$ cat src/rtl/hazard_pkg.sv
// Shared definitions for the RV32 pipeline hazard controller.
//   - forwarding select codes driven onto fwd_rs1_sel / fwd_rs2_sel
//   - multi-cycle EX FSM state encoding
//   - RV32 opcode constants the decoder uses to form ex_is_load / ex_is_mc
package hazard_pkg;

    localparam logic [1:0] FWD_RF  = 2'b00;
    localparam logic [1:0] FWD_MEM = 2'b01;
    localparam logic [1:0] FWD_WB  = 2'b10;

    typedef enum logic [1:0] {
        MC_IDLE = 2'd0,
        MC_BUSY = 2'd1,
        MC_DONE = 2'd2
    } mc_state_e;

    localparam logic [6:0] OPC_LOAD    = 7'b0000011;
    localparam logic [6:0] OPC_JAL     = 7'b1101111;
    localparam logic [6:0] OPC_JALR    = 7'b1100111;
    localparam logic [6:0] OPC_BRANCH  = 7'b1100011;
    localparam logic [6:0] OPC_OP      = 7'b0110011;
    localparam logic [6:0] FUNCT7_MEXT = 7'b0000001;

    // M-extension register-register ops (mul/div family) are the multi-cycle ones.
    function automatic logic is_mc_op(input logic [6:0] opcode, input logic [6:0] funct7);
        return (opcode == OPC_OP) && (funct7 == FUNCT7_MEXT);
    endfunction

endpackage

$ cat src/rtl/hazard_unit_mc_stall_fsm.sv
// Multi-cycle EX operation stall sequencer.
// Holds the pipeline front end while a mul/div occupies EX for MC_LAT cycles.
// Ports:
//   clk, rstn            clock, asynchronous active-low reset
//   ex_valid, ex_is_mc   EX holds a valid multi-cycle op
//   mem_stall            data-memory wait (higher priority than mc stall)
//   mc_stall             request to hold PC/IF-ID/ID-EX and bubble EX-MEM
//   state                current FSM state
module mc_stall_fsm
    import hazard_pkg::*;
#(
    parameter int MC_LAT = 3
) (
    input  logic      clk,
    input  logic      rstn,
    input  logic      ex_valid,
    input  logic      ex_is_mc,
    input  logic      mem_stall,
    output logic      mc_stall,
    output mc_state_e state
);

    // Counter only needs to hold MC_LAT-2; keep at least one bit for MC_LAT<=2.
    localparam int            CW       = (MC_LAT > 2) ? $clog2(MC_LAT) : 1;
    localparam logic [CW-1:0] CNT_LOAD = (MC_LAT > 2) ? CW'(MC_LAT - 2) : '0;
    localparam logic          MC_EN    = (MC_LAT > 1);

    mc_state_e     state_nxt;
    logic [CW-1:0] cnt, cnt_nxt;

    always_ff @(posedge clk or negedge rstn) begin
        if (!rstn) begin
            state <= MC_IDLE;
            cnt   <= '0;
        end else begin
            state <= state_nxt;
            cnt   <= cnt_nxt;
        end
    end

    always_comb begin
        state_nxt = state;
        cnt_nxt   = cnt;
        mc_stall  = 1'b0;
        case (state)
            MC_IDLE: begin
                // A memory wait freezes EX, so the op is only started once memory releases.
                if (MC_EN && ex_valid && ex_is_mc && !mem_stall) begin
                    mc_stall  = 1'b1;
                    cnt_nxt   = CNT_LOAD;
                    state_nxt = (CNT_LOAD != '0) ? MC_BUSY : MC_DONE;
                end
            end
            MC_BUSY: begin
                mc_stall = 1'b1;
                cnt_nxt  = cnt - 1'b1;
                if (cnt == CW'(1)) begin
                    state_nxt = MC_DONE;
                end
            end
            MC_DONE: begin
                // The finished op is still sitting in EX; staying here keeps it
                // from being started a second time while memory holds the pipe.
                if (!mem_stall) begin
                    state_nxt = MC_IDLE;
                end
            end
            default: begin
                state_nxt = MC_IDLE;
            end
        endcase
    end

endmodule

$ cat src/rtl/hazard_unit.sv
// Pipeline hazard controller for the 5-stage RV32 core (IF/ID/EX/MEM/WB).
// Produces per-stage stall/flush controls, EX operand forwarding selects and
// saturating perf counters.
// Ports:
//   clk, rstn                         clock, asynchronous active-low reset
//   id_rs1/rs2, id_rs1/rs2_used       ID source indices and use flags
//   ex_rs1/rs2, ex_rd, ex_*           EX sources, destination and op flags
//   ex_redirect                       EX resolved taken branch / JAL / JALR
//   mem_rd, mem_we                    MEM destination and write enable
//   mem_req, mem_ready                data-memory handshake
//   wb_rd, wb_we                      WB destination and write enable
//   stall_*                           hold the named pipeline register
//   flush_*                           load a bubble into the named register
//   fwd_rs1_sel, fwd_rs2_sel          00 regfile, 01 MEM, 10 WB
//   stall_cycles, redirect_cnt        saturating perf counters
module hazard_unit
    import hazard_pkg::*;
#(
    parameter int REG_AW = 5,
    parameter int MC_LAT = 3,
    parameter int CNT_W  = 32
) (
    input  logic              clk,
    input  logic              rstn,
    input  logic [REG_AW-1:0] id_rs1,
    input  logic [REG_AW-1:0] id_rs2,
    input  logic              id_rs1_used,
    input  logic              id_rs2_used,
    input  logic [REG_AW-1:0] ex_rs1,
    input  logic [REG_AW-1:0] ex_rs2,
    input  logic [REG_AW-1:0] ex_rd,
    input  logic              ex_valid,
    input  logic              ex_we,
    input  logic              ex_is_load,
    input  logic              ex_is_mc,
    input  logic              ex_redirect,
    input  logic [REG_AW-1:0] mem_rd,
    input  logic              mem_we,
    input  logic              mem_req,
    input  logic              mem_ready,
    input  logic [REG_AW-1:0] wb_rd,
    input  logic              wb_we,
    output logic              stall_pc,
    output logic              stall_ifid,
    output logic              stall_idex,
    output logic              stall_exmem,
    output logic              flush_ifid,
    output logic              flush_idex,
    output logic              flush_exmem,
    output logic              flush_memwb,
    output logic [1:0]        fwd_rs1_sel,
    output logic [1:0]        fwd_rs2_sel,
    output logic [CNT_W-1:0]  stall_cycles,
    output logic [CNT_W-1:0]  redirect_cnt
);

    logic      mem_stall;
    logic      load_use;
    logic      mc_stall;
    logic      redirect_take;
    mc_state_e mc_state;

    function automatic logic [CNT_W-1:0] sat_inc(input logic [CNT_W-1:0] v);
        return (&v) ? v : v + CNT_W'(1);
    endfunction

    // MEM is the younger producer, so it wins over WB. x0 is never forwarded.
    function automatic logic [1:0] fwd_sel(
        input logic [REG_AW-1:0] rs,
        input logic [REG_AW-1:0] m_rd,
        input logic              m_we,
        input logic [REG_AW-1:0] w_rd,
        input logic              w_we
    );
        if (m_we && (m_rd != '0) && (m_rd == rs)) return FWD_MEM;
        if (w_we && (w_rd != '0) && (w_rd == rs)) return FWD_WB;
        return FWD_RF;
    endfunction

    assign mem_stall = mem_req & ~mem_ready;

    assign load_use = ex_valid & ex_is_load & ex_we & (ex_rd != '0) &
                      ((id_rs1_used & (id_rs1 == ex_rd)) |
                       (id_rs2_used & (id_rs2 == ex_rd)));

    mc_stall_fsm #(
        .MC_LAT (MC_LAT)
    ) u_mc (
        .clk       (clk),
        .rstn      (rstn),
        .ex_valid  (ex_valid),
        .ex_is_mc  (ex_is_mc),
        .mem_stall (mem_stall),
        .mc_stall  (mc_stall),
        .state     (mc_state)
    );

    // Strict priority. A redirect under a stall is simply retried next cycle
    // because the EX instruction is held; a redirect beats load-use since the
    // ID instruction is wrong-path anyway.
    always_comb begin
        stall_pc      = 1'b0;
        stall_ifid    = 1'b0;
        stall_idex    = 1'b0;
        stall_exmem   = 1'b0;
        flush_ifid    = 1'b0;
        flush_idex    = 1'b0;
        flush_exmem   = 1'b0;
        flush_memwb   = 1'b0;
        redirect_take = 1'b0;
        if (mem_stall) begin
            stall_pc    = 1'b1;
            stall_ifid  = 1'b1;
            stall_idex  = 1'b1;
            stall_exmem = 1'b1;
            flush_memwb = 1'b1;
        end else if (mc_stall) begin
            stall_pc    = 1'b1;
            stall_ifid  = 1'b1;
            stall_idex  = 1'b1;
            flush_exmem = 1'b1;
        end else if (ex_redirect && ex_valid) begin
            flush_ifid    = 1'b1;
            flush_idex    = 1'b1;
            redirect_take = 1'b1;
        end else if (load_use) begin
            stall_pc   = 1'b1;
            stall_ifid = 1'b1;
            flush_idex = 1'b1;
        end
    end

    assign fwd_rs1_sel = fwd_sel(ex_rs1, mem_rd, mem_we, wb_rd, wb_we);
    assign fwd_rs2_sel = fwd_sel(ex_rs2, mem_rd, mem_we, wb_rd, wb_we);

    always_ff @(posedge clk or negedge rstn) begin
        if (!rstn) begin
            stall_cycles <= '0;
            redirect_cnt <= '0;
        end else begin
            if (stall_pc) begin
                stall_cycles <= sat_inc(stall_cycles);
            end
            if (redirect_take) begin
                redirect_cnt <= sat_inc(redirect_cnt);
            end
        end
    end

endmodule

$ cat config.mk
export PLATFORM = asap7
export DESIGN_NAME = hazard_unit
export DESIGN_NICKNAME = d
export VERILOG_FILES = /design/src/rtl/hazard_pkg.sv /design/src/rtl/hazard_unit_mc_stall_fsm.sv /design/src/rtl/hazard_unit.sv
export SDC_FILE = /design/constraint.sdc
export NUM_CORES = 1
export LEC_CHECK = 0
export ABC_AREA = 1
export BUFFER_PORTS_ARGS = -buffer_cell BUFx2_ASAP7_75t_R
export CAP_MARGIN = 25
export CELL_PAD_IN_SITES_DETAIL_PLACEMENT = 1
export CELL_PAD_IN_SITES_GLOBAL_PLACEMENT = 1
export CORE_UTILIZATION = 48
export CORNER = WC
export DETAILED_ROUTE_END_ITERATION = 7
export MAX_ROUTING_LAYER = M5
export PLACE_DENSITY_LB_ADDON = 0.2
export SLEW_MARGIN = 0
export SYNTH_ARGS = -nofsm -noshare
export SYNTH_HDL_FRONTEND = slang
export SYNTH_SLANG_ARGS = --single-unit
$ cat constraint.sdc
# times in ps, capacitances in fF
create_clock -name clk -period 1300 [get_ports clk]
set_input_delay 130 -clock clk [delete_from_list [all_inputs] [get_ports clk]]
set_output_delay 130 -clock clk [all_outputs]
set_load 2 [all_outputs]
$ cat asap7_excerpts/config.mk
# From asap7/config.mk (excerpt)
# A value set with ?= is a default, which the design's own settings replace.
export DONT_USE_CELLS          = *x1p*_ASAP7* *xp*_ASAP7*
export DONT_USE_CELLS          += SDF* ICG*
export IO_PLACER_H             ?= M4
export IO_PLACER_V             ?= M5
export PLACE_DENSITY ?= 0.60
export MIN_ROUTING_LAYER       ?= M2
export MIN_CLK_ROUTING_LAYER   ?= M4
export MAX_ROUTING_LAYER       ?= M7
$ cat asap7_excerpts/tech.lef
# From asap7/lef/asap7_tech_1x_201209.lef (excerpt)
LAYER M1
  TYPE ROUTING ;
  DIRECTION VERTICAL ;
  PITCH 0.036 ;
  WIDTH 0.018 ;
END M1
LAYER M2
  TYPE ROUTING ;
  DIRECTION HORIZONTAL ;
  WIDTH 0.018 ;
  PITCH 0.045 0.036 ;
END M2
LAYER M3
  TYPE ROUTING ;
  DIRECTION VERTICAL ;
  PITCH 0.036 ;
  WIDTH 0.018 ;
END M3
LAYER M4
  TYPE ROUTING ;
  DIRECTION HORIZONTAL ;
  PITCH 0.048 ;
  WIDTH 0.024 ;
END M4
LAYER M5
  TYPE ROUTING ;
  DIRECTION VERTICAL ;
  PITCH 0.048 ;
  WIDTH 0.024 ;
END M5
LAYER M6
  TYPE ROUTING ;
  DIRECTION HORIZONTAL ;
  PITCH 0.064 ;
  WIDTH 0.032 ;
END M6
LAYER M7
  TYPE ROUTING ;
  DIRECTION VERTICAL ;
  PITCH 0.064 ;
  WIDTH 0.032 ;
  TYPE ROUTING ;
  DIRECTION VERTICAL ;
END M7
# From asap7/lef/asap7sc7p5t_28_R_1x_220121a.lef (excerpt)
SITE asap7sc7p5t
  CLASS CORE ;
  SIZE 0.054 BY 0.270 ;
END asap7sc7p5t
$ cat asap7_excerpts/setRC.tcl
# From asap7/setRC.tcl (excerpt)
# kohm/um and fF/um, for estimates until the routed wires are extracted.
set_layer_rc -layer M2 -resistance 4.62311E-02 -capacitance 1.84542E-01
set_layer_rc -layer M3 -resistance 3.63251E-02 -capacitance 1.53955E-01
set_layer_rc -layer M4 -resistance 2.03083E-02 -capacitance 1.89434E-01
set_layer_rc -layer M5 -resistance 1.93005E-02 -capacitance 1.71593E-01
set_layer_rc -layer M6 -resistance 1.18619E-02 -capacitance 1.76146E-01
set_layer_rc -layer M7 -resistance 1.25311E-02 -capacitance 1.47030E-01
set_wire_rc -signal -resistance 3.23151E-02 -capacitance 1.73323E-01
set_wire_rc -clock -resistance 5.13971E-02 -capacitance 1.44549E-01
$ cat asap7_excerpts/cells.lib
/* Parts of the Liberty data used for synthesis and timing (excerpt, values as in the source).
   Cells: for some kinds of gate, the type with the most total area after synthesis of run 1. It
   also covers part of the worst setup path after synthesis of run 1. Delay tables are given for
   some arcs of that path, cut to the rows and columns near its slews and loads. Of an arc's
   conditions, only those that set its delay on the path are kept. All files have the units and
   conditions of the first. Other cells, attributes and tables are omitted. */
/* asap7/lib/NLDM/asap7sc7p5t_AO_RVT_SS_nldm_211120.lib.gz */
library (asap7sc7p5t_AO_RVT_SS_nldm_211120) {
  delay_model : table_lookup;
  capacitive_load_unit (1,ff);
  leakage_power_unit : "1pW";
  time_unit : "1ps";
  voltage_unit : "1V";
  input_threshold_pct_fall : 50;
  input_threshold_pct_rise : 50;
  nom_temperature : 100;
  nom_voltage : 0.63;
  output_threshold_pct_fall : 50;
  output_threshold_pct_rise : 50;
  slew_lower_threshold_pct_fall : 10;
  slew_lower_threshold_pct_rise : 10;
  slew_upper_threshold_pct_fall : 90;
  slew_upper_threshold_pct_rise : 90;
  operating_conditions (PVT_0P63V_100C) {
    process : 1;
    temperature : 100;
    voltage : 0.63;
  }
  lu_table_template (delay_template_7x7_x1) {
    variable_1 : input_net_transition;
    variable_2 : total_output_net_capacitance;
  }
  cell (AO21x1_ASAP7_75t_R) {
    area : 0.08748;
    pin (Y) {
      direction : output;
      function : "(A1 * A2) + (B)";
      max_capacitance : 46.08;
      timing () {
        related_pin : "B";
        timing_sense : positive_unate;
        timing_type : combinational;
        when : "(!A1 * A2)";
        cell_fall (delay_template_7x7_x1) {
          index_1 ("40, 80");
          index_2 ("1.44, 2.88");
          values ( \
            "44.2429, 52.202", \
            "51.3717, 59.6695" \
          );
        }
      }
    }
    pin (A1) {
      direction : input;
      capacitance : 0.514506;
    }
    pin (A2) {
      direction : input;
      capacitance : 0.528252;
    }
    pin (B) {
      direction : input;
      capacitance : 0.529141;
    }
  }
}
/* asap7/lib/NLDM/asap7sc7p5t_INVBUF_RVT_SS_nldm_220122.lib.gz */
library (asap7sc7p5t_INVBUF_RVT_SS_nldm_211120) {
  lu_table_template (delay_template_7x7_x1) {
    variable_1 : input_net_transition;
    variable_2 : total_output_net_capacitance;
  }
  cell (BUFx3_ASAP7_75t_R) {
    area : 0.08748;
    pin (Y) {
      direction : output;
      function : "A";
      max_capacitance : 92.16;
      timing () {
        related_pin : "A";
        timing_sense : positive_unate;
        timing_type : combinational;
        cell_fall (delay_template_7x7_x1) {
          index_1 ("40, 80");
          index_2 ("5.76, 11.52, 23.04");
          values ( \
            "46.0787, 56.0753, 74.8951", \
            "57.2445, 67.4644, 86.3942" \
          );
        }
      }
    }
    pin (A) {
      direction : input;
      capacitance : 0.587707;
    }
  }
  cell (INVx2_ASAP7_75t_R) {
    area : 0.05832;
    pin (Y) {
      direction : output;
      function : "!A";
      max_capacitance : 92.16;
      timing () {
        related_pin : "A";
        timing_sense : negative_unate;
        timing_type : combinational;
        cell_rise (delay_template_7x7_x1) {
          index_1 ("5, 10");
          index_2 ("1.44, 2.88");
          values ( \
            "9.24584, 13.9292", \
            "10.9434, 15.7006" \
          );
        }
      }
    }
    pin (A) {
      direction : input;
      capacitance : 1.10936;
    }
  }
}
/* asap7/lib/NLDM/asap7sc7p5t_OA_RVT_SS_nldm_211120.lib.gz */
library (asap7sc7p5t_OA_RVT_SS_nldm_211120) {
  lu_table_template (delay_template_7x7_x1) {
    variable_1 : input_net_transition;
    variable_2 : total_output_net_capacitance;
  }
  cell (OAI21x1_ASAP7_75t_R) {
    area : 0.11664;
    leakage_power () {
      value : 1909.21;
    }
    pin (Y) {
      direction : output;
      function : "(!A1 * !A2) + (!B)";
      max_capacitance : 46.08;
      timing () {
        related_pin : "A2";
        timing_sense : negative_unate;
        timing_type : combinational;
        cell_rise (delay_template_7x7_x1) {
          index_1 ("10, 20, 40");
          index_2 ("0.72, 1.44");
          values ( \
            "16.3733, 20.9956", \
            "18.913, 23.5581", \
            "23.016, 28.2691" \
          );
        }
        cell_fall (delay_template_7x7_x1) {
          index_1 ("5, 10, 20");
          index_2 ("1.44, 2.88");
          values ( \
            "14.1369, 20.4552", \
            "15.5577, 21.8697", \
            "18.25, 24.5321" \
          );
        }
      }
    }
    pin (A1) {
      direction : input;
      capacitance : 1.02824;
    }
    pin (A2) {
      direction : input;
      capacitance : 0.874367;
    }
    pin (B) {
      direction : input;
      capacitance : 1.16756;
    }
  }
}
/* asap7/lib/NLDM/asap7sc7p5t_SEQ_RVT_SS_nldm_220123.lib */
library (asap7sc7p5t_SEQ_RVT_SS_nldm_220123) {
  cell (DFFASRHQNx1_ASAP7_75t_R) {
    area : 0.37908;
    leakage_power () {
      value : 4004.39;
    }
    pin (QN) {
      direction : output;
      function : "IQN";
      max_capacitance : 46.08;
    }
    pin (CLK) {
      direction : input;
      capacitance : 0.433982;
    }
    pin (D) {
      direction : input;
      capacitance : 0.527811;
    }
    pin (RESETN) {
      direction : input;
      capacitance : 0.704025;
    }
    pin (SETN) {
      direction : input;
      capacitance : 1.02641;
    }
    ff (IQN,IQNN) {
      clear : "!SETN";
      clocked_on : "CLK";
      next_state : "!D";
      preset : "!RESETN";
    }
  }
}
/* asap7/lib/NLDM/asap7sc7p5t_SIMPLE_RVT_SS_nldm_211120.lib.gz */
library (asap7sc7p5t_SIMPLE_RVT_SS_nldm_211120) {
  lu_table_template (delay_template_7x7_x1) {
    variable_1 : input_net_transition;
    variable_2 : total_output_net_capacitance;
  }
  cell (AND2x4_ASAP7_75t_R) {
    area : 0.1458;
    pin (Y) {
      direction : output;
      function : "(A * B)";
      max_capacitance : 184.32;
      timing () {
        related_pin : "B";
        timing_sense : positive_unate;
        timing_type : combinational;
        cell_rise (delay_template_7x7_x1) {
          index_1 ("20, 40, 80");
          index_2 ("2.88, 5.76, 11.52");
          values ( \
            "31.7077, 37.3114, 47.2811", \
            "37.8685, 43.4613, 53.421", \
            "46.6679, 52.425, 62.5623" \
          );
        }
      }
    }
    pin (A) {
      direction : input;
      capacitance : 0.952813;
    }
    pin (B) {
      direction : input;
      capacitance : 0.914873;
    }
  }
  cell (NOR2x2_ASAP7_75t_R) {
    area : 0.1458;
    pin (Y) {
      direction : output;
      function : "(!A * !B)";
      max_capacitance : 92.16;
      timing () {
        related_pin : "B";
        timing_sense : negative_unate;
        timing_type : combinational;
        cell_fall (delay_template_7x7_x1) {
          index_1 ("20, 40, 80");
          index_2 ("2.88, 5.76, 11.52, 23.04");
          values ( \
            "19.4243, 26.5561, 40.7421, 68.6444", \
            "25.9905, 34.0992, 48.1849, 76.2921", \
            "35.3628, 46.5631, 63.4651, 91.5749" \
          );
        }
      }
    }
    pin (A) {
      direction : input;
      capacitance : 1.81013;
    }
    pin (B) {
      direction : input;
      capacitance : 1.92722;
    }
  }
  cell (XOR2x2_ASAP7_75t_R) {
    area : 0.16038;
    leakage_power () {
      value : 3291.53;
    }
    pin (Y) {
      direction : output;
      function : "(A * !B) + (!A * B)";
      max_capacitance : 92.16;
    }
    pin (A) {
      direction : input;
      capacitance : 0.847255;
    }
    pin (B) {
      direction : input;
      capacitance : 0.901156;
    }
  }
}
* The excerpt's cells in the synthesized netlist of run 1
** Cells by type
- DFFASRHQNx1 :: number 68, area of all instances 25.777 um^2
- OAI21x1 :: number 103, area of all instances 12.014 um^2
- XOR2x2 :: number 54, area of all instances 8.661 um^2
- NOR2x2 :: number 17, area of all instances 2.479 um^2
- AO21x1 :: number 10, area of all instances 0.875 um^2
- INVx2 :: number 10, area of all instances 0.583 um^2
- AND2x4 :: number 3, area of all instances 0.437 um^2
- BUFx3 :: number 2, area of all instances 0.175 um^2
- types not in the excerpt (26) :: number 313, area of all instances 29.145 um^2
- all cells :: number 580, area of all instances 80.146 um^2

* Slew, load and delay along the worst setup path after synthesis of run 1
OpenSTA, ideal clock, no wires.
** Launch
- Path type :: input-to-output
- Input arrival :: 130.0 ps
** Arc by arc
- INVx2 :: timing arc A to Y, edges fall to rise, slew at the input 0.0 ps, fanout 3, load capacitance 2.37 fF, cell delay 10.5 ps, arrival at the output 140.5 ps
- OAI21x1 :: timing arc A2 to Y, edges rise to fall, slew at the input 18.9 ps, fanout 3, load capacitance 1.91 fF, cell delay 20.0 ps, arrival at the output 160.5 ps
- OAI21x1 :: timing arc A2 to Y, edges fall to rise, slew at the input 26.2 ps, fanout 2, load capacitance 1.43 fF, cell delay 24.9 ps, arrival at the output 185.5 ps
- AND2x4 :: timing arc B to Y, edges rise to rise, slew at the input 34.0 ps, fanout 8, load capacitance 6.05 fF, cell delay 42.1 ps, arrival at the output 227.6 ps
- NOR2x2 :: timing arc B to Y, edges rise to fall, slew at the input 29.8 ps, fanout 7, load capacitance 7.63 fF, cell delay 34.8 ps, arrival at the output 262.4 ps
- BUFx3 :: timing arc A to Y, edges fall to fall, slew at the input 48.1 ps, fanout 10, load capacitance 10.09 fF, cell delay 55.9 ps, arrival at the output 318.3 ps
- AO21x1 :: timing arc B to Y, edges fall to fall, slew at the input 40.7 ps, fanout 1, load capacitance 2.00 fF, cell delay 47.5 ps, arrival at the output 365.8 ps
** At the end point
- Arrival time :: 365.8 ps
- Required time :: 1170.0 ps
- Setup slack :: 804.2 ps

==> results.py, run 1 <==
metrics = {
    "clock_tree": {
        "cts_root_buffer": "BUFx4",
        "cts_buffers": 9,
        "clockBufferDepth": 2,
        "clkTransAtPathRegs_ps": 34,
        "htreeDepth": 3,
        "cts_tree": "built",
        "cts.sinks": 68,
        "cts_setup_buffers": 0,
        "hold_buffers": 0,
        "worstSkewPairLatency_ps": 93,
        "cts_resized": 0,
    },
    "route": {
        "finalWirelength_mm": 1.67,
        "drtIter0Drc": 102,
        "drtPass1Iterations": 3,
        "drc": 0,
        "avgRoutedWirePerCell_um": 1.93,
        "antenna_left": 0,
        "num_vias": 5537,
        "via_per_inst": 6.39,
    },
    "grt": {
        "overflow": 0,
        "groute.usage.overall": 0.125,
        "grt_pass1_wl_mm": 2.82,
        "grt_pass1_vias": 5866,
        "grt_max_degree": 38,
    },
    "synth": {
        "synth.avg_cell_area_um2": 0.138,
        "synthCells": 580,
        "post-synth-top-area-cell": "DFFASRHQNx1",
        "synth_seq_area_share": 0.322,
        "synthTopCellsByArea": "DFFASRHQNx1 (32%), OAI21x1 (15%), XOR2x2 (11%), NOR2x1 (6.0%), NAND2x1 (5.5%)",
        "synth_area_um2": 80.1,
        "ys_ff_latch": 68,
        "yosysUniqueCellTypes": 34,
        "yosysWarningCount": 1,
        "yosysTopAreaCellShare": 0.322,
    },
    "sta": {
        "setup_viol": 0,
        "finClkSkew_ps": 7.10,
        "relSlewSlack": 0.185,
        "drv_slew": 0,
        "worst_pin_slew_ps": 261,
        "rsz0062_at_grt": "false",
        "final.setup.tns_ps": 0,
        "timing.fmax_mhz": 1580,
        "min_period_ps": 634,
        "finalHoldViolations": 0,
        "post-route-period-util": 0.488,
    },
    "pwr": {
        "pwr-share-clk": 0.196,
        "power.total_uw": 189,
        "power.share.sequential": 0.312,
        "peakVddDrop_v": 0.000804,
        "internal-power_uw": 104,
        "switching_share": 0.448,
        "p_leak_nw": 1040,
        "power_density_nw_per_um2": 1990,
        "power.switching_uw": 84.8,
        "p_comb_frac": 0.492,
    },
    "floorplan": {
        "die-height_um": 14.9,
        "initial_utilization": 0.491,
        "rows": 47,
        "design.core.area_um2": 163,
        "fp.dieArea_um2": 223,
        "die-width_um": 14.9,
        "ios": 124,
    },
    "finish": {
        "diodes": 0,
        "area_growth_pct": 18.7,
        "layout_common_cells": "BUFx2 (125), OAI21x1 (103), INVx1 (77)",
        "fillCellCount": 1213,
        "nets": 816,
        "drive_gt1_frac": 0.339,
        "layout_commonest_cell": "BUFx2",
    },
    "worst_setup_path": {
        "critPathCaptureType": "register",
        "worstPathRequired_ps": 1356,
        "worstPathArrival_ps": 690,
        "critPathKind": "reg -> reg",
        "crit_fanout": 17,
        "critPathLaunchType": "register",
    },
    "outcome": {
        "status": "finished, final reports clean",
    },
    "place": {
        "hpwlAfterDp_mm": 1.34,
        "gp_congestion": 0.603,
        "port_buffers": 123,
    },
    "job": {
        "cap_viol_max_count": 0,
    },
    "min_path": {
        "hold_path.class": "in -> async",
    },
}
==> final cells by class <==
type	count	area (um2)	area share
Tie cell	68	2.97	0.0313
Sequential cell	68	25.8	0.271
Clock buffer	13	1.68	0.0176
Timing Repair Buffer	127	9.29	0.0976
Inverter	90	4.17	0.0438
Tap cell	94	2.74	0.0288
Multi-Input combinational cell	404	48.4	0.508
Clock inverter	2	0.175	0.00184
==> power groups by stage <==
stage / Clock (mW) / Combinational [mW] / Sequential [mW]
after floorplan: 0 / 0.0765 / 0.0584
after global placement: 0 / 0.0927 / 0.0601
after detailed placement: 0 / 0.0940 / 0.0600
after CTS: 0.0377 / 0.0944 / 0.0592
after global routing: 0.0394 / 0.0985 / 0.0600
final: 0.0371 / 0.0933 / 0.0591
==> per-stage QoR <==
step           instance area (um2)  worst slack (ps)  hold slack (ps)   util  std cells
2_1_floorplan                 83.1               804             79.0      -        647
3_3_place_gp                  93.3               644             82.9  0.572        851
3_5_place_dp                  93.3               627             84.7  0.572        851
4_1_cts                       95.2               669             59.4  0.583        866
5_1_grt                       95.2               640             56.5  0.583        866
6_report                      95.2               666             60.2  0.583        866
==> worst paths after layout <==
check                            startpoint          endpoint  slack [ps]  cells after the start
hold reg to reg                 u_mc.cnt[1]       u_mc.cnt[1]          84                      1
setup reg to reg           stall_cycles[27]   stall_cycles[7]         666                      8
setup / recovery           stall_cycles[27]   stall_cycles[7]         666                      8
hold / removal                         rstn  stall_cycles[14]          60                      1
max in group asynchronous              rstn  redirect_cnt[24]        1035                      2
min in group clk                u_mc.cnt[1]       u_mc.cnt[1]          84                      1
==> cells by family (layout without fill, tap and decap cells) <==
group                     count (synthesis)  after routing  synth area share
AOI/OAI and AO/OA                       119            119             0.170
xor gates and xnor gates                 76             76             0.154
buffers and inverters                   107            232            0.0744
DFF                                      68             68             0.322
other                                     1             68          0.000546
and+or+nand+nor                         209            209             0.280
==> per-layer routing <==
layer | global-route usage | routed length (um)
M5 | 0.0389 | 90
M4 | 0.0233 | 107
M3 | 0.208 | 873
M6 | - | 0
M7 | - | 0
M2 | 0.198 | 597
==> registers in the layout, indices dropped and copies added (netlist names) <==
signal,flops
stall_cycles,32
u_mc.state,2
u_mc.cnt,2
redirect_cnt,32
==> worst max-delay path, stage by stage, from the launching register on <==
cell         delay (ps)
DFFASRHQNx1         123
NOR2x1               38
NAND2x1              23
OR2x2                42
OR3x1                53
NOR3x1              121
BUFx2               127
OAI21x1              40
OAI21x1              19
==> Yosys cell counts <==
cell type and instances:
OAI21x1 103, INVx1 77, DFFASRHQNx1 68, NOR2x1 55, XOR2x2 54, NAND2x1 50, NOR2x2 17, NAND3x1 15
AND3x1 14, OR3x1 13, AND2x2 11, XNOR2x2 11, XOR2x1 11, AO21x1 10, INVx2 10, BUFx2 9
OR4x1 9, NOR3x1 7, AND4x1 4, AOI21x1 4, BUFx6f 4, AND2x4 3, INVx3 3, NAND3x2 3
OR2x2 3, BUFx3 2, NAND2x2 2, NOR3x2 2, AND5x1 1, BUFx12f 1, BUFx4f 1, OA21x2 1
OAI22x1 1, TIEHIx1 1
Power figures use the tool's default switching activity.
==> run 2: changes to the inputs <==
--- a/config.mk
+++ b/config.mk
@@ -10,7 +10,7 @@
 export CAP_MARGIN = 25
 export CELL_PAD_IN_SITES_DETAIL_PLACEMENT = 1
 export CELL_PAD_IN_SITES_GLOBAL_PLACEMENT = 1
-export CORE_UTILIZATION = 48
+export CORE_UTILIZATION = 41
 export CORNER = WC
 export DETAILED_ROUTE_END_ITERATION = 7
 export MAX_ROUTING_LAYER = M5
==> constraint.sdc (replaced) <==
# times in ps, capacitances in fF
create_clock -name clk -period 550 [get_ports clk]
set_input_delay 55 -clock clk [delete_from_list [all_inputs] [get_ports clk]]
set_output_delay 55 -clock clk [all_outputs]
set_load 2 [all_outputs]
==> run 2 against run 1 <==
  * Setup slack worse by 640 ps
  * Global-route usage is 1.4 points lower
  * Largest cell class unchanged
  * First-iteration DRC count down 12%
  * Register-to-register slack got worse by 620 ps
  * Combinational power rose by 150%
  * Clock power grew 130%
==> results.py, run 2 (synthesized netlist as in run 1, its figures left out) <==
metrics = {
    "grt": {
        "grt_pass1_wl_mm": 2.88,
        "grt_max_degree": 52,
        "overflow": 0,
        "grt_pass1_vias": 5875,
        "groute.usage.overall": 0.112,
    },
    "floorplan": {
        "fp.dieArea_um2": 255,
        "die-height_um": 16.0,
        "initial_utilization": 0.418,
        "die-width_um": 16.0,
        "design.core.area_um2": 192,
        "ios": 124,
        "rows": 51,
    },
    "finish": {
        "fillCellCount": 1357,
        "area_growth_pct": 20.6,
        "reg.largest.list": "redirect_cnt (32), stall_cycles (32)",
        "diodes": 0,
        "layout_commonest_cell": "BUFx2",
        "nets": 829,
        "drive_gt1_frac": 0.351,
        "layout_common_cells": "BUFx2 (131), OAI21x1 (103), INVx1 (77)",
    },
    "sta": {
        "whs_ps": 3.75,
        "finalHoldViolations": 0,
        "post-route-period-util": 0.945,
        "setup_viol": 0,
        "finClkSkew_ps": 7.06,
        "drv_slew": 0,
        "rsz0062_at_grt": "false",
        "final.setup.tns_ps": 0,
        "relSlewSlack": 0.217,
        "worst_pin_slew_ps": 251,
        "timing.fmax_mhz": 1920,
        "min_period_ps": 520,
    },
    "route": {
        "avgRoutedWirePerCell_um": 2.00,
        "drtIter0Drc": 90,
        "via_per_inst": 6.33,
        "drc": 0,
        "antenna_left": 0,
        "finalWirelength_mm": 1.78,
        "num_vias": 5617,
        "drtPass1Iterations": 6,
    },
    "outcome": {
        "status": "finished, final reports clean",
    },
    "clock_tree": {
        "cts.sinks": 68,
        "hold_buffers": 0,
        "cts_tree": "built",
        "worstSkewPairLatency_ps": 93,
        "clockBufferDepth": 2,
        "htreeDepth": 3,
        "clkTransAtPathRegs_ps": 37,
        "cts_root_buffer": "BUFx4",
        "cts_buffers": 9,
    },
    "worst_setup_path": {
        "worstPathArrival_ps": 465,
        "worstPathRequired_ps": 495,
        "critPathKind": "reg -> out",
        "crit_fanout": 15,
        "critPathLaunchType": "register",
        "critPathCaptureType": "output pin",
    },
    "job": {
        "cap_viol_max_count": 0,
    },
    "place": {
        "port_buffers": 123,
        "gp_congestion": 0.607,
        "hpwlAfterDp_mm": 1.44,
    },
    "min_path": {
        "hold_path.class": "in -> async",
    },
    "pwr": {
        "power.total_uw": 454,
        "power_density_nw_per_um2": 4690,
        "peakVddDrop_v": 0.00153,
        "p_leak_nw": 1080,
    },
}
-- run 2: worst max-delay path, stage by stage (launching register included) --
cell	delay, ps
DFFASRHQNx1	107
AND2x2	46
OAI21x1	16
AND2x4	45
NOR2x2	24
BUFx4f	52
AO21x1	42
BUFx2	34
-- run 2: repair_timing --
action / 4_1_cts / 5_1_grt
setup buffers: 0 / 2
gates resized for setup: 1 / 1
endpoints found under the setup margin: 1 / 1
-- run 2: worst paths after layout --
kind,startpoint,end,slack (ps),cells past startpoint
worst max-delay path,u_mc.state[1],flush_idex,30,7
worst min-delay path,rstn,redirect_cnt[25],4,1
worst max register to register,redirect_cnt[11],redirect_cnt[26],46,8
worst min register to register,u_mc.cnt[1],u_mc.cnt[1],86,1
max in group asynchronous,rstn,stall_cycles[18],402,2
min in group clk,ex_is_mc,u_mc.state[0],14,4
-- run 2: power by group --
group          internal [mW]  total [mW]  switching (mW)
clock network         0.0416      0.0844          0.0428
registers              0.112       0.137          0.0249
logic                 0.0958       0.233           0.136
-- run 2: cell type report --
| type | instances | area, um2 | share of cell area |
|---|---|---|---|
| multi-input combinational | 404 | 48.4 | 0.500 |
| sequential | 68 | 25.8 | 0.267 |
| timing repair buffer | 140 | 10.7 | 0.110 |
| inverter | 90 | 4.17 | 0.0431 |
| tap | 102 | 2.97 | 0.0308 |
| tie | 68 | 2.97 | 0.0308 |
| clock buffer | 13 | 1.55 | 0.0160 |
| clock inverter | 3 | 0.219 | 0.00226 |
-- run 2: stage by stage --
stage	setup slack, ps	area [um2]	cells	util
3_3_place_gp	57.8	94.7	870	0.494
6_report	30.5	96.7	888	0.504
4_1_cts	3.31	96.5	886	0.503
5_1_grt	7.52	96.7	888	0.504
3_5_place_dp	43.1	94.7	870	0.494
2_1_floorplan	96.6	83.1	647	-
-- run 2: layer usage --
layer | global-route usage | vias to the layer above | routed length (um)
M6 | - | 0 | 0
M2 | 0.179 | 3131 | 664
M3 | 0.186 | 249 | 923
M7 | - | - | 0
M1 | - | 2152 | -
M4 | 0.0219 | 85 | 114
M5 | 0.0298 | 0 | 76
==> run 3: changes to the inputs <==
--- a/config.mk
+++ b/config.mk
@@ -5,12 +5,12 @@
 export SDC_FILE = /design/constraint.sdc
 export NUM_CORES = 1
 export LEC_CHECK = 0
-export ABC_AREA = 1
+export ABC_AREA = 0
 export BUFFER_PORTS_ARGS = -buffer_cell BUFx2_ASAP7_75t_R
 export CAP_MARGIN = 25
 export CELL_PAD_IN_SITES_DETAIL_PLACEMENT = 1
 export CELL_PAD_IN_SITES_GLOBAL_PLACEMENT = 1
-export CORE_UTILIZATION = 41
+export CORE_UTILIZATION = 39
 export CORNER = WC
 export DETAILED_ROUTE_END_ITERATION = 7
 export MAX_ROUTING_LAYER = M5
==> run 3 against run 2 <==
  * Design area decreased by 19%
  * Cell count decreased by 17%
  * Setup slack got worse by 14 ps
  * Critical path depth decreased by 1
  * Combinational power decreased by 24%
  * Sequential power increased by 4%
  * Clock skew decreased by 0.89 ps
  * First-iteration DRC count decreased by 32%
  * Maximum frequency decreased by 2.6%
  * Synthesized cell count decreased by 28%
  * Critical endpoint is now redirect_cnt[24]
==> results.py, run 3 <==
metrics = {
    "worst_setup_path": {
        "reg2reg_depth": 6,
        "crit_fanout": 5,
        "rr_endpoint": "redirect_cnt[24]",
        "critPathBufInv": 0,
        "critPathCaptureType": "register",
        "reg2reg_slack_ps": 16,
        "critical_path.cell_chain": "OR5x1 > OR5x1 > OR3x1 > OR4x1 > OR3x1 > NAND2x1",
        "slowest_delay_ps": 104,
        "worstPathArrival_ps": 593,
        "slowest_stage": "DFFASRHQNx1",
        "critPathLaunchType": "register",
        "worstPathRequired_ps": 610,
        "critPathKind": "reg -> reg",
        "r2r-start": "redirect_cnt[13]",
        "crit_family": "simple AND/OR/NAND/NOR gates",
    },
    "floorplan": {
        "ios": 124,
        "initial_utilization": 0.400,
        "design.core.area_um2": 150,
        "rows": 45,
        "die-width_um": 14.4,
        "fp.dieArea_um2": 208,
        "die-height_um": 14.4,
    },
    "job": {
        "cap_viol_max_count": 0,
    },
    "pwr": {
        "peakVddDrop_v": 0.00130,
        "power_density_nw_per_um2": 5130,
        "power.total_uw": 403,
        "p_leak_nw": 801,
    },
    "sta": {
        "relSlewSlack": 0.336,
        "final.setup.worst_slack_ps": 16.4,
        "post-route-period-util": 0.970,
        "finClkSkew_ps": 6.16,
        "rsz0062_at_grt": "false",
        "worst_pin_slew_ps": 213,
        "setup_viol": 0,
        "final.setup.tns_ps": 0,
        "drv_slew": 0,
        "finalHoldViolations": 0,
        "min_period_ps": 534,
        "timing.fmax_mhz": 1870,
    },
    "finish": {
        "layout_common_cells": "BUFx2 (163), INVx1 (76), XNOR2x2 (72)",
        "multi_input_comb_area_um2": 30.1,
        "final_core_util": 0.523,
        "drive_gt1_frac": 0.445,
        "seq_area_um2": 25.8,
        "layout_commonest_cell": "BUFx2",
        "diodes": 0,
        "area_growth_pct": 30.9,
        "fillCellCount": 1092,
        "nets": 693,
        "reg.largest.list": "redirect_cnt (32), stall_cycles (32)",
    },
    "synth": {
        "yosysTopAreaCellShare": 0.429,
        "yosysWarningCount": 1,
        "synthTopCellsByArea": "DFFASRHQNx1 (43%), XNOR2x2 (19%), INVx1 (5.5%), OR3x1 (5.0%), NOR2x1 (3.1%)",
        "synth.avg_cell_area_um2": 0.145,
        "synthCells": 415,
        "ys.flop_type": "DFFASRHQNx1",
        "synth_area_um2": 60.1,
        "yosysUniqueCellTypes": 29,
        "yosysMostFrequentCell": "INVx1",
        "ys_ff_latch": 68,
        "synthArstFlopShare": 1.00,
        "synth_seq_area_share": 0.429,
        "yosys-top-cells-count": "INVx1 (76), XNOR2x2 (72), DFFASRHQNx1 (68)",
        "post-synth-top-area-cell": "DFFASRHQNx1",
    },
    "place": {
        "gp_congestion": 0.596,
        "port_buffers": 123,
        "hpwlAfterDp_mm": 1.14,
        "dp_slack_ps": 4.88,
    },
    "route": {
        "wl_m3_um": 652,
        "num_vias": 4578,
        "via_per_inst": 6.19,
        "m4_length_um": 93,
        "finalWirelength_mm": 1.37,
        "drtPass1Iterations": 4,
        "drtIter0Drc": 61,
        "drc": 0,
        "avgRoutedWirePerCell_um": 1.85,
        "antenna_left": 0,
        "drt-m2-wl_um": 565,
    },
    "clock_tree": {
        "clkTransAtPathRegs_ps": 32,
        "cts.sinks": 68,
        "htreeDepth": 3,
        "cts_buffers": 9,
        "worstSkewPairLatency_ps": 90,
        "cts_root_buffer": "BUFx4",
        "cts_tree": "built",
        "clockBufferDepth": 2,
    },
    "grt": {
        "grt_max_degree": 44,
        "overflow": 0,
        "grt_pass1_wl_mm": 2.18,
        "groute.usage.overall": 0.106,
        "grt_pass1_vias": 4674,
    },
    "min_path": {
        "hold_path.class": "in -> async",
    },
    "outcome": {
        "status": "finished, final reports clean",
    },
}
-- run 3: logic make-up after synthesis --
kind of cell	synth area share
AOI/OAI and AO/OA	0.0667
DFF	0.429
buffers and inverters	0.0699
other	0.000728
and+or+nand+nor	0.239
xor gates and xnor gates	0.195
-- run 3: stage by stage --
step                      area [um2]  cells  hold slack [ps]
after floorplan                 63.0    482             26.8
after global placement          76.3    717             89.9
after detailed placement        76.3    717             90.1
after CTS                       78.2    733             14.7
after global routing            78.6    739             12.7
final                           78.6    739             11.0
-- run 3: worst reg2reg max path, stage by stage (launching register included) --
cell         delay [ps]
DFFASRHQNx1         104
OR5x1                86
OR5x1                93
OR3x1                63
OR4x1                80
OR3x1                57
NAND2x1              21
-- run 3: how the worst max path moves through the flow --
stage               slack [ps]        startpoint               end  depth (start not counted)
floorplan                    1   redirect_cnt[3]  redirect_cnt[28]                          6
global placement            19   redirect_cnt[2]  redirect_cnt[24]                          7
detailed placement           5   redirect_cnt[2]  redirect_cnt[24]                          7
CTS                          3   redirect_cnt[2]  redirect_cnt[24]                          7
global route                 3   redirect_cnt[4]  redirect_cnt[24]                          7
finish                      16  redirect_cnt[13]  redirect_cnt[24]                          6
-- run 3: layer usage --
layer,share of wire,GRT usage,up-vias
M1,-,-,1750
M2,0.41,0.182,2538
M3,0.48,0.160,222
M4,0.068,0.0246,68
M5,0.041,0.0318,0
M6,0,-,0
M7,0,-,-
-- run 3: cell type report --
cell class	instances	share of cell area
repair buffers	164	0.153
clock buffers	15	0.0232
inverters	76	0.0423
tie cells	68	0.0378
multi-input cells	258	0.382
well taps	90	0.0334
flip-flops and latches	68	0.328
-- run 3: report_power, final --
group	switching (mW)	total [mW]	internal [mW]
Clock	0.0379	0.0851	0.0471
Combinational	0.0880	0.176	0.0873
Sequential	0.0157	0.142	0.127
-- run 3: what timing repair did --
action / 4_1_cts / 5_1_grt
endpoints found under the setup margin: 0 / 14
setup buffers: 0 / 6
hold buffers: 1 / 0
resized for setup: 0 / 0
endpoints found under the hold margin: 37 / 0
